<file path="config.mk">
export PLATFORM = ihp-sg13g2
export DESIGN_NAME = alu_mul_seq
export DESIGN_NICKNAME = d
export VERILOG_FILES = /design/src/rtl/alu_mul_seq.sv
export SDC_FILE = /design/constraint.sdc
export NUM_CORES = 1
export LEC_CHECK = 0
export ABC_AREA = 1
export ABC_CLOCK_PERIOD_IN_PS = 2800
export BUFFER_PORTS_ARGS = -buffer_cell sg13g2_buf_4
export CAP_MARGIN = 10
export CORE_MARGIN = 20
export CORE_UTILIZATION = 35
export CTS_CLUSTER_DIAMETER = 150
export DETAILED_ROUTE_END_ITERATION = 6
export SYNTH_ARGS = -nofsm -noshare
export SYNTH_HDL_FRONTEND = slang
export SYNTH_SLANG_ARGS = --single-unit
export TNS_END_PERCENT = 10
</file>
<file path="constraint.sdc">
create_clock -name clk -period 2.8 [get_ports clk]
set_input_delay 0.28 -clock clk [delete_from_list [all_inputs] [get_ports clk]]
set_output_delay 0.28 -clock clk [all_outputs]
set_load 0.005 [all_outputs]
</file>
<file path="src/rtl/alu_mul_seq.sv">
// Multi-cycle shift-and-add multiply sequencer that borrows the shared 8-bit ALU from the core.
// Optional build macro ALU_MUL_EARLY_EXIT_EN: stop shifting once no multiplier bits remain.
module alu_mul_seq #(
    parameter int                     BIT_COUNT      = 8,
    parameter logic [BIT_COUNT-1:0]   SHL1_AMT       = 8'h01,
    parameter int                     ALU_MODE_COUNT = 8,
    parameter int                     ALU_MODE_ADD   = 0,
    parameter int                     ALU_MODE_SHIFT = 5
) (
    input  logic                      clk,
    input  logic                      rst,
    input  logic [BIT_COUNT-1:0]      core_a,
    input  logic [BIT_COUNT-1:0]      core_b,
    input  logic [ALU_MODE_COUNT-1:0] core_mode,
    input  logic                      start,
    input  logic [BIT_COUNT-1:0]      op_a,
    input  logic [BIT_COUNT-1:0]      op_b,
    input  logic [BIT_COUNT-1:0]      alu_c,
    output logic [BIT_COUNT-1:0]      alu_a,
    output logic [BIT_COUNT-1:0]      alu_b,
    output logic [ALU_MODE_COUNT-1:0] alu_mode,
    output logic                      busy,
    output logic                      done,
    output logic [BIT_COUNT-1:0]      result
);

    typedef enum logic [1:0] {
        ST_IDLE,
        ST_ADD,
        ST_SHL,
        ST_DONE
    } state_t;

    state_t               state_q;
    logic [BIT_COUNT-1:0] mcand_q;
    logic [BIT_COUNT-1:0] mplier_q;
    logic [BIT_COUNT-1:0] prod_q;
    logic [BIT_COUNT-1:0] result_q;
    logic [3:0]           cnt_q;
    logic                 busy_q;
    logic                 done_q;

    logic [BIT_COUNT-1:0] mplier_d;
    logic [3:0]           cnt_d;
    logic                 accept;
    logic                 shl_last;
    logic                 zero_start;

    assign mplier_d = mplier_q >> 1;
    assign cnt_d    = cnt_q + 4'd1;
    assign accept   = start && ((state_q == ST_IDLE) || (state_q == ST_DONE));

`ifdef ALU_MUL_EARLY_EXIT_EN
    assign shl_last   = (cnt_q == 4'd7) || (mplier_d == '0);
    assign zero_start = (op_b == '0);
`else
    assign shl_last   = (cnt_q == 4'd7);
    assign zero_start = 1'b0;
`endif

    always_ff @(posedge clk) begin
        if (rst) begin
            state_q  <= ST_IDLE;
            mcand_q  <= '0;
            mplier_q <= '0;
            prod_q   <= '0;
            result_q <= '0;
            cnt_q    <= '0;
            busy_q   <= 1'b0;
            done_q   <= 1'b0;
        end else begin
            case (state_q)
                ST_IDLE, ST_DONE: begin
                    busy_q <= 1'b0;
                    done_q <= 1'b0;
                    if (accept) begin
                        mcand_q  <= op_a;
                        mplier_q <= op_b;
                        prod_q   <= '0;
                        cnt_q    <= '0;
                        if (zero_start) begin
                            state_q  <= ST_DONE;
                            done_q   <= 1'b1;
                            result_q <= '0;
                        end else begin
                            state_q <= op_b[0] ? ST_ADD : ST_SHL;
                            busy_q  <= 1'b1;
                        end
                    end else begin
                        state_q <= ST_IDLE;
                    end
                end
                ST_ADD: begin
                    prod_q  <= alu_c;
                    state_q <= ST_SHL;
                    busy_q  <= 1'b1;
                end
                ST_SHL: begin
                    mcand_q  <= alu_c;
                    mplier_q <= mplier_d;
                    cnt_q    <= cnt_d;
                    if (shl_last) begin
                        // SHL never touches prod, so prod_q already holds the final product
                        state_q  <= ST_DONE;
                        busy_q   <= 1'b0;
                        done_q   <= 1'b1;
                        result_q <= prod_q;
                    end else begin
                        state_q <= mplier_q[1] ? ST_ADD : ST_SHL;
                        busy_q  <= 1'b1;
                    end
                end
                default: begin
                    state_q <= ST_IDLE;
                    busy_q  <= 1'b0;
                    done_q  <= 1'b0;
                end
            endcase
        end
    end

    always_comb begin
        alu_a    = core_a;
        alu_b    = core_b;
        alu_mode = core_mode;
        case (state_q)
            ST_ADD: begin
                alu_a                  = prod_q;
                alu_b                  = mcand_q;
                alu_mode               = '0;
                alu_mode[ALU_MODE_ADD] = 1'b1;
            end
            ST_SHL: begin
                alu_a                    = mcand_q;
                alu_b                    = SHL1_AMT;
                alu_mode                 = '0;
                alu_mode[ALU_MODE_SHIFT] = 1'b1;
            end
            default: ;
        endcase
    end

    assign busy   = busy_q;
    assign done   = done_q;
    assign result = result_q;

endmodule

</file>
# == After elaboration in Yosys (flattened, before gate mapping) ==
# Cells that the tools add are included.
# totals
regBits,40
latchBits,0
ramBits,0
rom_bits,0
out_inout_bits,34
wordCells,46
memories,0
# op_classes
add_sub_neg,1
multipliers,0
div,0
order_cmp,0
n_eq_ne,6
n_shift,0
n_mux,21
bitwise_logic,0
n_reduce_logical,10
# op_table
cell,count
8-bit one-hot mux with 2 select lines,6
8-bit 2-to-1 mux,3
2-bit 2-to-1 mux,4
4-bit one-hot mux with 2 select lines,1
2-bit AND reduction,4
2-bit one-hot mux with 3 select lines,1
"4-bit by 1-bit adder with 4-bit output, second input constant",1
"2-bit equality test, second input constant",2
"4-bit by 3-bit equality test with 1-bit output, second input constant",1
4-bit 2-to-1 mux,1
"2-bit != test, second input constant",2
2-bit nonzero test,2
1-bit 2-to-1 mux,3
1-bit one-hot mux with 3 select lines,1
"2-bit by 1-bit equality test with 1-bit output, second input constant",1
2-bit logical NOT,1
1-bit one-hot mux with 2 select lines,1
2-bit OR reduction,1
1-bit logical AND,1
1-bit logical OR,1

# == Depth between registers and ports, before layout ==
# Gate-level depths: netlist of the first run.
# logic_depth
word_depth,5
mapped_depth,8
mapped_depth_nobuf,7

# == Worst setup path after synthesis of the first run ==
# OpenSTA, ideal clock, no wires.
# synth_path
path_type,flip-flop to output port
from,register state_q[1]
to,output port alu_a[3]
arrival_ns,0.750
t_required_ns,2.520
setup_slack_ns,1.770
stages_incl_launch_ff,8
path_buffers,2
cell_sequence,dfrbpq_1 -> inv_1 -> nor2_1 -> nor2_1 -> buf_4 -> buf_4 -> a22oi_1 -> o21ai_1
# synth_between
elab_chain_len,2
word_cells_on_any_way,3
classes_between,2 x eq/ne; 1 x mux
# synth_lines
item,line,text
start: declaration,34,state_t state_q;
start signal: assignment,86,state_q <= op_b[0] ? ST_ADD : ST_SHL;
start signal: assignment,109,state_q <= mplier_q[1] ? ST_ADD : ST_SHL;
2-bit equality test / 2-bit by 1-bit equality test with 1-bit output (equally long branches),126,case (state_q)
8-bit one-hot mux with 2 select lines *,126,
end: declaration,19,"output logic [BIT_COUNT-1:0] alu_a,"
# Mark *: on every way between the ends. The rest lies on a longest branch, timed or not.

# == Worst setup path in the final report of the first run ==
# layout_path
from,register state_q[1]
to,output port alu_a[4]
# The elaborated chain is that of the path after synthesis.

==> results of run 1 <==
[final cells by class]
| type | count | area (µm²) | share of cell area, % |
|---|---|---|---|
| tie | 39 | 283 | 4.93 |
| sequential | 39 | 1910 | 33.2 |
| timing repair buffer | 106 | 1380 | 24.0 |
| clock buffer | 9 | 131 | 2.27 |
| inverter | 34 | 194 | 3.38 |
| multi-input combinational | 217 | 1840 | 32.1 |
| clock inverter | 1 | 5.44 | 0.0947 |
[worst paths after layout]
check	to	cells past startpoint
setup / recovery	alu_a[4]	8
hold / removal	cnt_q[3]	2
setup reg to reg	mcand_q[4]	9
hold reg to reg	cnt_q[1]	2
[per-layer routing]
layer	routed length, µm	part of all wire (%)	vias up
Metal1	-	-	1231
Metal2	5660	58	939
Metal3	4030	41	28
Metal4	131	1.3	0
Metal5	0	0	-
[cell usage in the layout, fill, tap and decap left out]
cell             Yosys  layout
sg13g2_buf_4         3      93
sg13g2_inv_1        31      32
sg13g2_nand2_1      54      54
sg13g2_a22oi_1       9       9
sg13g2_nor2_2       10      10
sg13g2_buf_1         8      22
sg13g2_nand3_1       9       9
sg13g2_o21ai_1      30      30
sg13g2_inv_4         1       1
sg13g2_nand2_2       1       1
sg13g2_inv_2         2       2
sg13g2_nor2_1       49      49
sg13g2_nor3_1        1       1
sg13g2_tiehi         1      39
sg13g2_nor3_2        2       2
sg13g2_nor2b_1      31      31
sg13g2_a21oi_2       2       2
sg13g2_a21oi_1      19      19
sg13g2_dfrbpq_1     39      39
[registers in the layout, indices dropped and copies added, names as in the netlist]
signal / count
busy: 1
result: 8
cnt_q: 4
state_q: 2
mcand_q: 8
done: 1
mplier_q: 7
prod_q: 8
[power groups by stage]
stage	Sequential (W)	Clock, W	Combinational, W
2_1_floorplan	0.000813	0	0.000129
4_1_cts	0.000809	0.000255	0.000253
3_5_place_dp	0.000818	0	0.000252
6_report	0.000808	0.000247	0.000251
5_1_grt	0.000810	0.000278	0.000279
3_3_place_gp	0.000817	0	0.000249
[metrics by stage]
stage	utilization [%]	area (µm²)	hold WS [ns]
floorplan	-	4390	0.269
global placement	50.9	5610	0.286
detailed placement	50.9	5610	0.290
CTS	52.1	5750	0.215
global route	52.1	5750	0.205
finish	52.1	5750	0.220
[cell families (layout without fill, tap and decap cells)]
logic type,Yosys count,after routing
buf+inv,50,150
compound gates,60,60
other cells,1,39
simple gates,157,157
flops,39,39
==> results.txt, run 1 <==
- After the first detailed-routing iteration, the DRC count stood at 84.
- The pre-antenna-repair detailed-routing pass consisted of 4 iterations.
- Cell Rows: 27
* Cell type with the highest occurrence count on the critical path: sg13g2_buf_1
- Weighted congestion at the end of routability-driven global placement: 0.494
- Global routing used 6.19% of the available tracks across all layers.
- Setup Fix Bufs, Post-CTS: 0
* Starting utilization of the core area: 37.3%
- Total gr overflow: 0
- Cell leakage power: 358 nW
- Tap Count: 0
* Number of buffers on the longest clock path: 2
- Signed area change from the synthesized netlist to the final layout: 39.6%
- Final Hold Fails: 0
- Dominant cell by count in the synthesized netlist: sg13g2_nand2_1
* Slew at the pin closest to its max-slew limit: 0.324 ns
- Detailed placement finished with a half-perimeter wire length of 8270 µm.
* Core area: 11000 µm²
- Via/cell ratio: 4.94
- Power comes to 0.00131 W.
- Die ar.: 22000 µm²
- The share of total power dissipated in combinational logic is 19.2%.
- Slowest stage cell, crit path: sg13g2_nor2_1
* Count of H-tree levels built during CTS: 3
- The internal portion of the total power is 0.00104 W.
- Fraction of power consumed by sequential logic: 61.9%
- The worst pin sits at a relative slew slack of 87.1%.
- Across the run, the number of max-cap violations was 0.
- At the placement stage, the worst setup path has a slack of 1.13 ns.
- Global-route layer with the greatest usage: Metal2
* Switching Fraction: 20.2%
- Most used flip-flop cell after synthesis: sg13g2_dfrbpq_1
* Main combinational cell family by area after synthesis: simple AND/OR/NAND/NOR gates
- Count of final setup violators: 0
- The final max-slew violation count was 0.
- The count of buffers added on input and output ports is 84.
* Antenna Cells: 0
* Unrepaired setup endpoints after global routing: false
* Total wirelength of the detailed-routed design: 9830 µm
* Number of buffers and inverters on the critical path: 4
- Antenna-violating nets left: 0
* Highest attainable clock frequency: 526 MHz
- Buffer cell driving the clock tree root: sg13g2_buf_4
- In this run, CTS created clock tree buffers numbering 9.
- Tcrit/Tclk final: 67.9%
- Share of cell area taken by muxes after synthesis: 0%
- Critical Path AT: 1.62 ns
- The tightest min-delay check is of the input port to flip-flop type.
- Later-pin clock latency in the skew report: 0.22 ns
- The max-fanout violation count was 0.
- Clock-pin slew was measured on the worst setup and hold paths at 0.04 ns.
- For this run, the number of Yosys warnings is 1.
- Average wire per standard cell: 22.1 µm
* Netlist area before placement: 4120 µm²
- The share of the Yosys chip area taken by registers is 46.4%.
* Post-placement cell count: 435
- In this run the worst setup path begins at state_q[1].
- The via count of the first global-routing pass is 2347.
- The worst setup path is captured at an output pin.
* Final total negative setup slack: 0 ns
- Number of antenna violations at the first check in global routing: 0
- From bottom edge to top edge, the die measures 148 µm.
- Leading area contributor after synthesis: sg13g2_dfrbpq_1
- Clock tree synthesis found a total of 39 sinks.
- Nature of the critical path startpoint: flip-flop
- In the synthesized netlist, the number of instances is 307.
* Post-layout instance count excluding filler cells: 445
- The largest single stage delay on the critical path is 0.27 ns.
- Share of synthesized cell area in and, or, nand and nor gates: 30.9%
- Worst hold path startpoint: rst
- Global routing used 9.21% of the available Metal3 tracks.
- After synthesis, the netlist uses 21 different library cells.
- Entering global routing, the biggest net connects 9 pins.
* # hold bufs at CTS: 0
* Cell type group with the largest total delay on the critical path: buffers and inverters
* Maximum ir drop on the vdd rail: 5910 µV
- Power density of the placed cells: 227 nW/µm²
- Number of instances resized during post-cts repair: 0
- Net count of the finished layout: 497
- Minimum setup slack in the final design: 0.900 ns
* Post-layout minimum cycle time: 1.90 ns
- In the global route stage, Metal2 resource usage came out at 16.4%.
* Critical Path Fanout Max: 8
* Top-level I/O count: 85
- The floorplan step set the die width to 148 µm.
* Data required time of the worst path: 2.52 ns
* FF-to-FF Start: state_q[1]
* Xor and xnor fraction of the mapped netlist area: 0%
* Share of cells above drive strength 1: 24.9%
- Worst clock skew on the final layout: 0.00363 ns
- Setup slack on the worst reg-to-reg path comes out at 1.28 ns.
- The critical path in this run is classified as flip-flop to output pin.
- In the global route stage, Metal4 resource usage came out at 0%.
- In the post-synthesis netlist, the biggest area contributors are sg13g2_dfrbpq_1, sg13g2_nand2_1, sg13g2_nor2_1.
- Walking the worst path, the cells encountered are nor2_2, buf_1, nor2_1, buf_1, buf_1, a22oi_1, o21ai_1, buf_4.
* Fraction of the mapped netlist area in compound gates: 13.9%
- Post-route DRC violation count: 0
- The routed layout has 2198 vias.
* Clock network power share: 18.9%
- Clock tree from TritonCTS: done
- Avg Inst Size Synth: 13.4 µm²
* Count of filler cells inserted in the layout: 677
- Counting instances in the post-synthesis netlist gives the leading cell types as sg13g2_nand2_1, sg13g2_nor2_1, sg13g2_dfrbpq_1.
* P_sw: 0.000264 W
* Area share of the largest cell type after synthesis: 46.4%
- Run status: finished clean
* First-pass GRT wire length: 15000 µm
* Synthesis-stage register bit count: 39
Note: power is estimated with default switching activity, not from simulation.
==> run 2, diff against run 1 <==
Settings changed: ABC_CLOCK_PERIOD_IN_PS 2800 to 1850.
Clock period 2.8 ns to 1.85 ns, I/O delays scaled along.
==> run 2 against run 1 <==
Effect of this change:
- clock power increased by 53%
- sequential share of layout area unchanged
- die area unchanged
- largest power group unchanged
- cell count unchanged
- highest routed layer unchanged
- count of clock-buffer cells in the layout unchanged
- critical path type unchanged
- via count decreased by 0.27%
- power increased by 52%
- critical path depth decreased by 1
- wire length increased by 0.69%
==> results.txt, run 2 (synthesized netlist as in run 1, its figures left out) <==
* Maxcap violations: 0 (unchanged)
- The Metal3 wire length came to 4060 µm (+0.62%).
- Detailed Routing Iterations Pass 1: 4 (unchanged)
- In this run the worst setup path begins at state_q[1].
- Slowest stage delay, CP: 0.25 ns (-0.02 ns)
- Average wire per standard cell: 22.2 µm (+0.69%)
- Slew at the pin closest to its max-slew limit: 0.310 ns (-0.0137 ns)
- Tap Count: 0 (unchanged)
- Area of combinational cells with multiple inputs: 1840 µm² (unchanged)
- Total routing resource utilization after global routing: 6.21% (+0.023 points)
- Top-level I/O count: 85 (unchanged)
- The number of gates resized after cts was 0 (unchanged).
- In this run the most critical hold path is launched from start.
- Cell Rows: 27 (unchanged)
- Amount of wire on Metal4 after detailed routing: 56 µm (-57%)
- The setup path with the least slack is of type flip-flop to output pin.
* Number of buffers on the longest clock path: 2 (unchanged)
* Post-route DRC violation count: 0 (unchanged)
- The routability-driven placement congestion ratio was 0.500 (+1.3%).
* Width of the die: 148 µm (unchanged)
- The power density normalized to cell area was 345 nW/µm² (+52%).
- The largest fanout of any net on the critical path came to 8 (unchanged).
- Most common cell after layout, fill and taps aside: sg13g2_buf_4
- Post-layout minimum cycle time: 1.60 ns
- The number of endpoints with negative hold slack in the final report came to 0 (unchanged).
* Count of H-tree levels built during CTS: 3 (unchanged)
- Die ar.: 22000 µm² (unchanged)
- Placed wire-length estimate: 8240 µm (-0.36%)
- The max-fanout violation count is 0 (unchanged).
- Vias post-DR: 2192 (-0.27%)
- Count of filler cells inserted in the layout: 675 (-0.30%)
- Via/cell ratio: 4.93 (-0.27%)
* Slew HR: 87.6% (+0.54 points)
- The area of the core region is 11000 µm² (unchanged).
- Number of violations reported at the end of detailed-routing iteration 0: 103 (+23%)
- Antenna-violating nets left: 0 (unchanged)
- Setup repair after global routing left no endpoint under its margin.
* Highest attainable clock frequency: 624 MHz
- The via count of the first global-routing pass came to 2246 (-4.3%).
- Share of cells above drive strength 1: 24.9% (unchanged)
- The antenna diode count came to 0 (unchanged).
- The number of nets in the layout was 497 (unchanged).
- The initial antenna violation count came to 0 (unchanged).
- Slowest stage cell, crit path: sg13g2_nor2_1
* Total gr overflow: 0 (unchanged)
- The run finished with clean final reports.
- The largest vdd supply drop was 5180 µV (-12%).
- The number of hold buffers added after cts came to 0 (unchanged).
* Number of sinks handled by clock tree synthesis: 39 (unchanged)
- The number of post-CTS setup repair buffers came to 0 (unchanged).
- The register area is 1910 µm² (unchanged).
- Dividing the final minimum period by the clock period gives 86.6%.
* Buffer cell driving the clock tree root: sg13g2_buf_4
* Nature of the critical path startpoint: flip-flop
- STA classifies the critical path endpoint as an output pin.
- First-pass GRT wire length: 14900 µm (-0.87%)
- The final max-slew violation count came to 0 (unchanged).
* Overall die height: 148 µm (unchanged)
* Type of the worst min-delay path: input port to flip-flop
- Data required time of the worst path: 1.66 ns (-0.86 ns)
- Number of buffers and inverters on the critical path: 3 (-1)
- Cell leakage power: 358 nW (+0.11%)
- The total wire length after detailed routing is 9890 µm (+0.69%).
- The clock latency on the worst-skew pair was 0.23 ns (about the same).
* Cts bufs inserted: 9 (unchanged)
* Commonest cells after routing, fill and taps aside: sg13g2_buf_4, sg13g2_nand2_1, sg13g2_nor2_1
* Worst clock skew on the final layout: 0.00780 ns (+0.00416 ns)
- TritonCTS built the clock tree.
- Critical Path AT: 1.42 ns (-0.20 ns)
- The post-route non-filler standard cell count is 445 (unchanged).
- The kind of cell with the highest combined delay along the critical path is simple AND/OR/NAND/NOR gates.
* Count of final setup violators: 0 (unchanged)
* Cells along the critical path: inv_1, nor2_1, nor2_1, buf_1, a22oi_1, o21ai_1, buf_4
- Clock transition at path regs: 0.04 ns (about the same)
* Signed area change from the synthesized netlist to the final layout: 39.6% (unchanged)
- Final total negative setup slack: 0 ns (unchanged)
- The Metal2 wire length is 5780 µm (+2.1%).
- Post-placement cell count: 435 (unchanged)
- Starting utilization of the core area: 37.3% (unchanged)
- # port buffers: 84 (unchanged)
- Largest net degree at the start of global routing: 9 (unchanged)
- Cell type with the highest occurrence count on the critical path: sg13g2_nor2_1
- FF-to-FF Start: state_q[1]
-- run 2: cell counts in the layout (fill, tap and decap cells not counted) --
No cell type changed its count.
-- run 2: path summary, 6_finish.rpt --
path           endpoint  slack (ns)  depth (start not counted)
max reg2reg  state_q[0]        0.50                          8
min                busy        0.16                          3
min reg2reg    cnt_q[2]        0.30                          2
max            alu_a[4]        0.25                          7
-- run 2: through the flow --
| step | total power, W | util (%) | instance area, µm² | setup slack, ns | hold slack, ns |
|---|---|---|---|---|---|
| 2_1_floorplan | 0.00143 | - | 4390 | 0.915 | 0.238 |
| 3_3_place_gp | 0.00161 | 50.9 | 5610 | 0.564 | 0.286 |
| 3_5_place_dp | 0.00162 | 50.9 | 5610 | 0.507 | 0.288 |
| 4_1_cts | 0.00200 | 52.1 | 5750 | 0.247 | 0.151 |
| 5_1_grt | 0.00207 | 52.1 | 5750 | 0.0727 | 0.142 |
| 6_report | 0.00198 | 52.1 | 5750 | 0.249 | 0.158 |
-- run 2: layout make-up --
| cell class | count | area share (%) |
|---|---|---|
| clock buffer | 9 | 2.27 |
| timing repair buffer | 106 | 24.0 |
| tie | 39 | 4.93 |
| sequential | 39 | 33.2 |
| clock inverter | 1 | 0.0947 |
| inverter | 34 | 3.38 |
| multi-input combinational | 217 | 32.1 |
-- run 2: routing by layer --
metal	track usage [%]	share of wire [%]	up-vias
Metal2	16.8	58	940
Metal1	-	-	1234
Metal5	0	0	-
Metal4	0	0.57	0
Metal3	9.03	41	18
-- run 2: worst reg2reg max path, stage by stage (launching register included) --
cell and delay (ns):
sg13g2_dfrbpq_1 0.21, sg13g2_inv_1 0.04, sg13g2_nor2_1 0.25, sg13g2_nor2_1 0.24, sg13g2_buf_1 0.18, sg13g2_nand2_1 0.12, sg13g2_nor2b_1 0.05, sg13g2_nor2_1 0.09
sg13g2_nor2_1 0.05
-- run 2: report_power, final --
part           switching, W  internal [W]
clock              0.000199      0.000180
sequential        0.0000198       0.00120
combinational      0.000187      0.000193
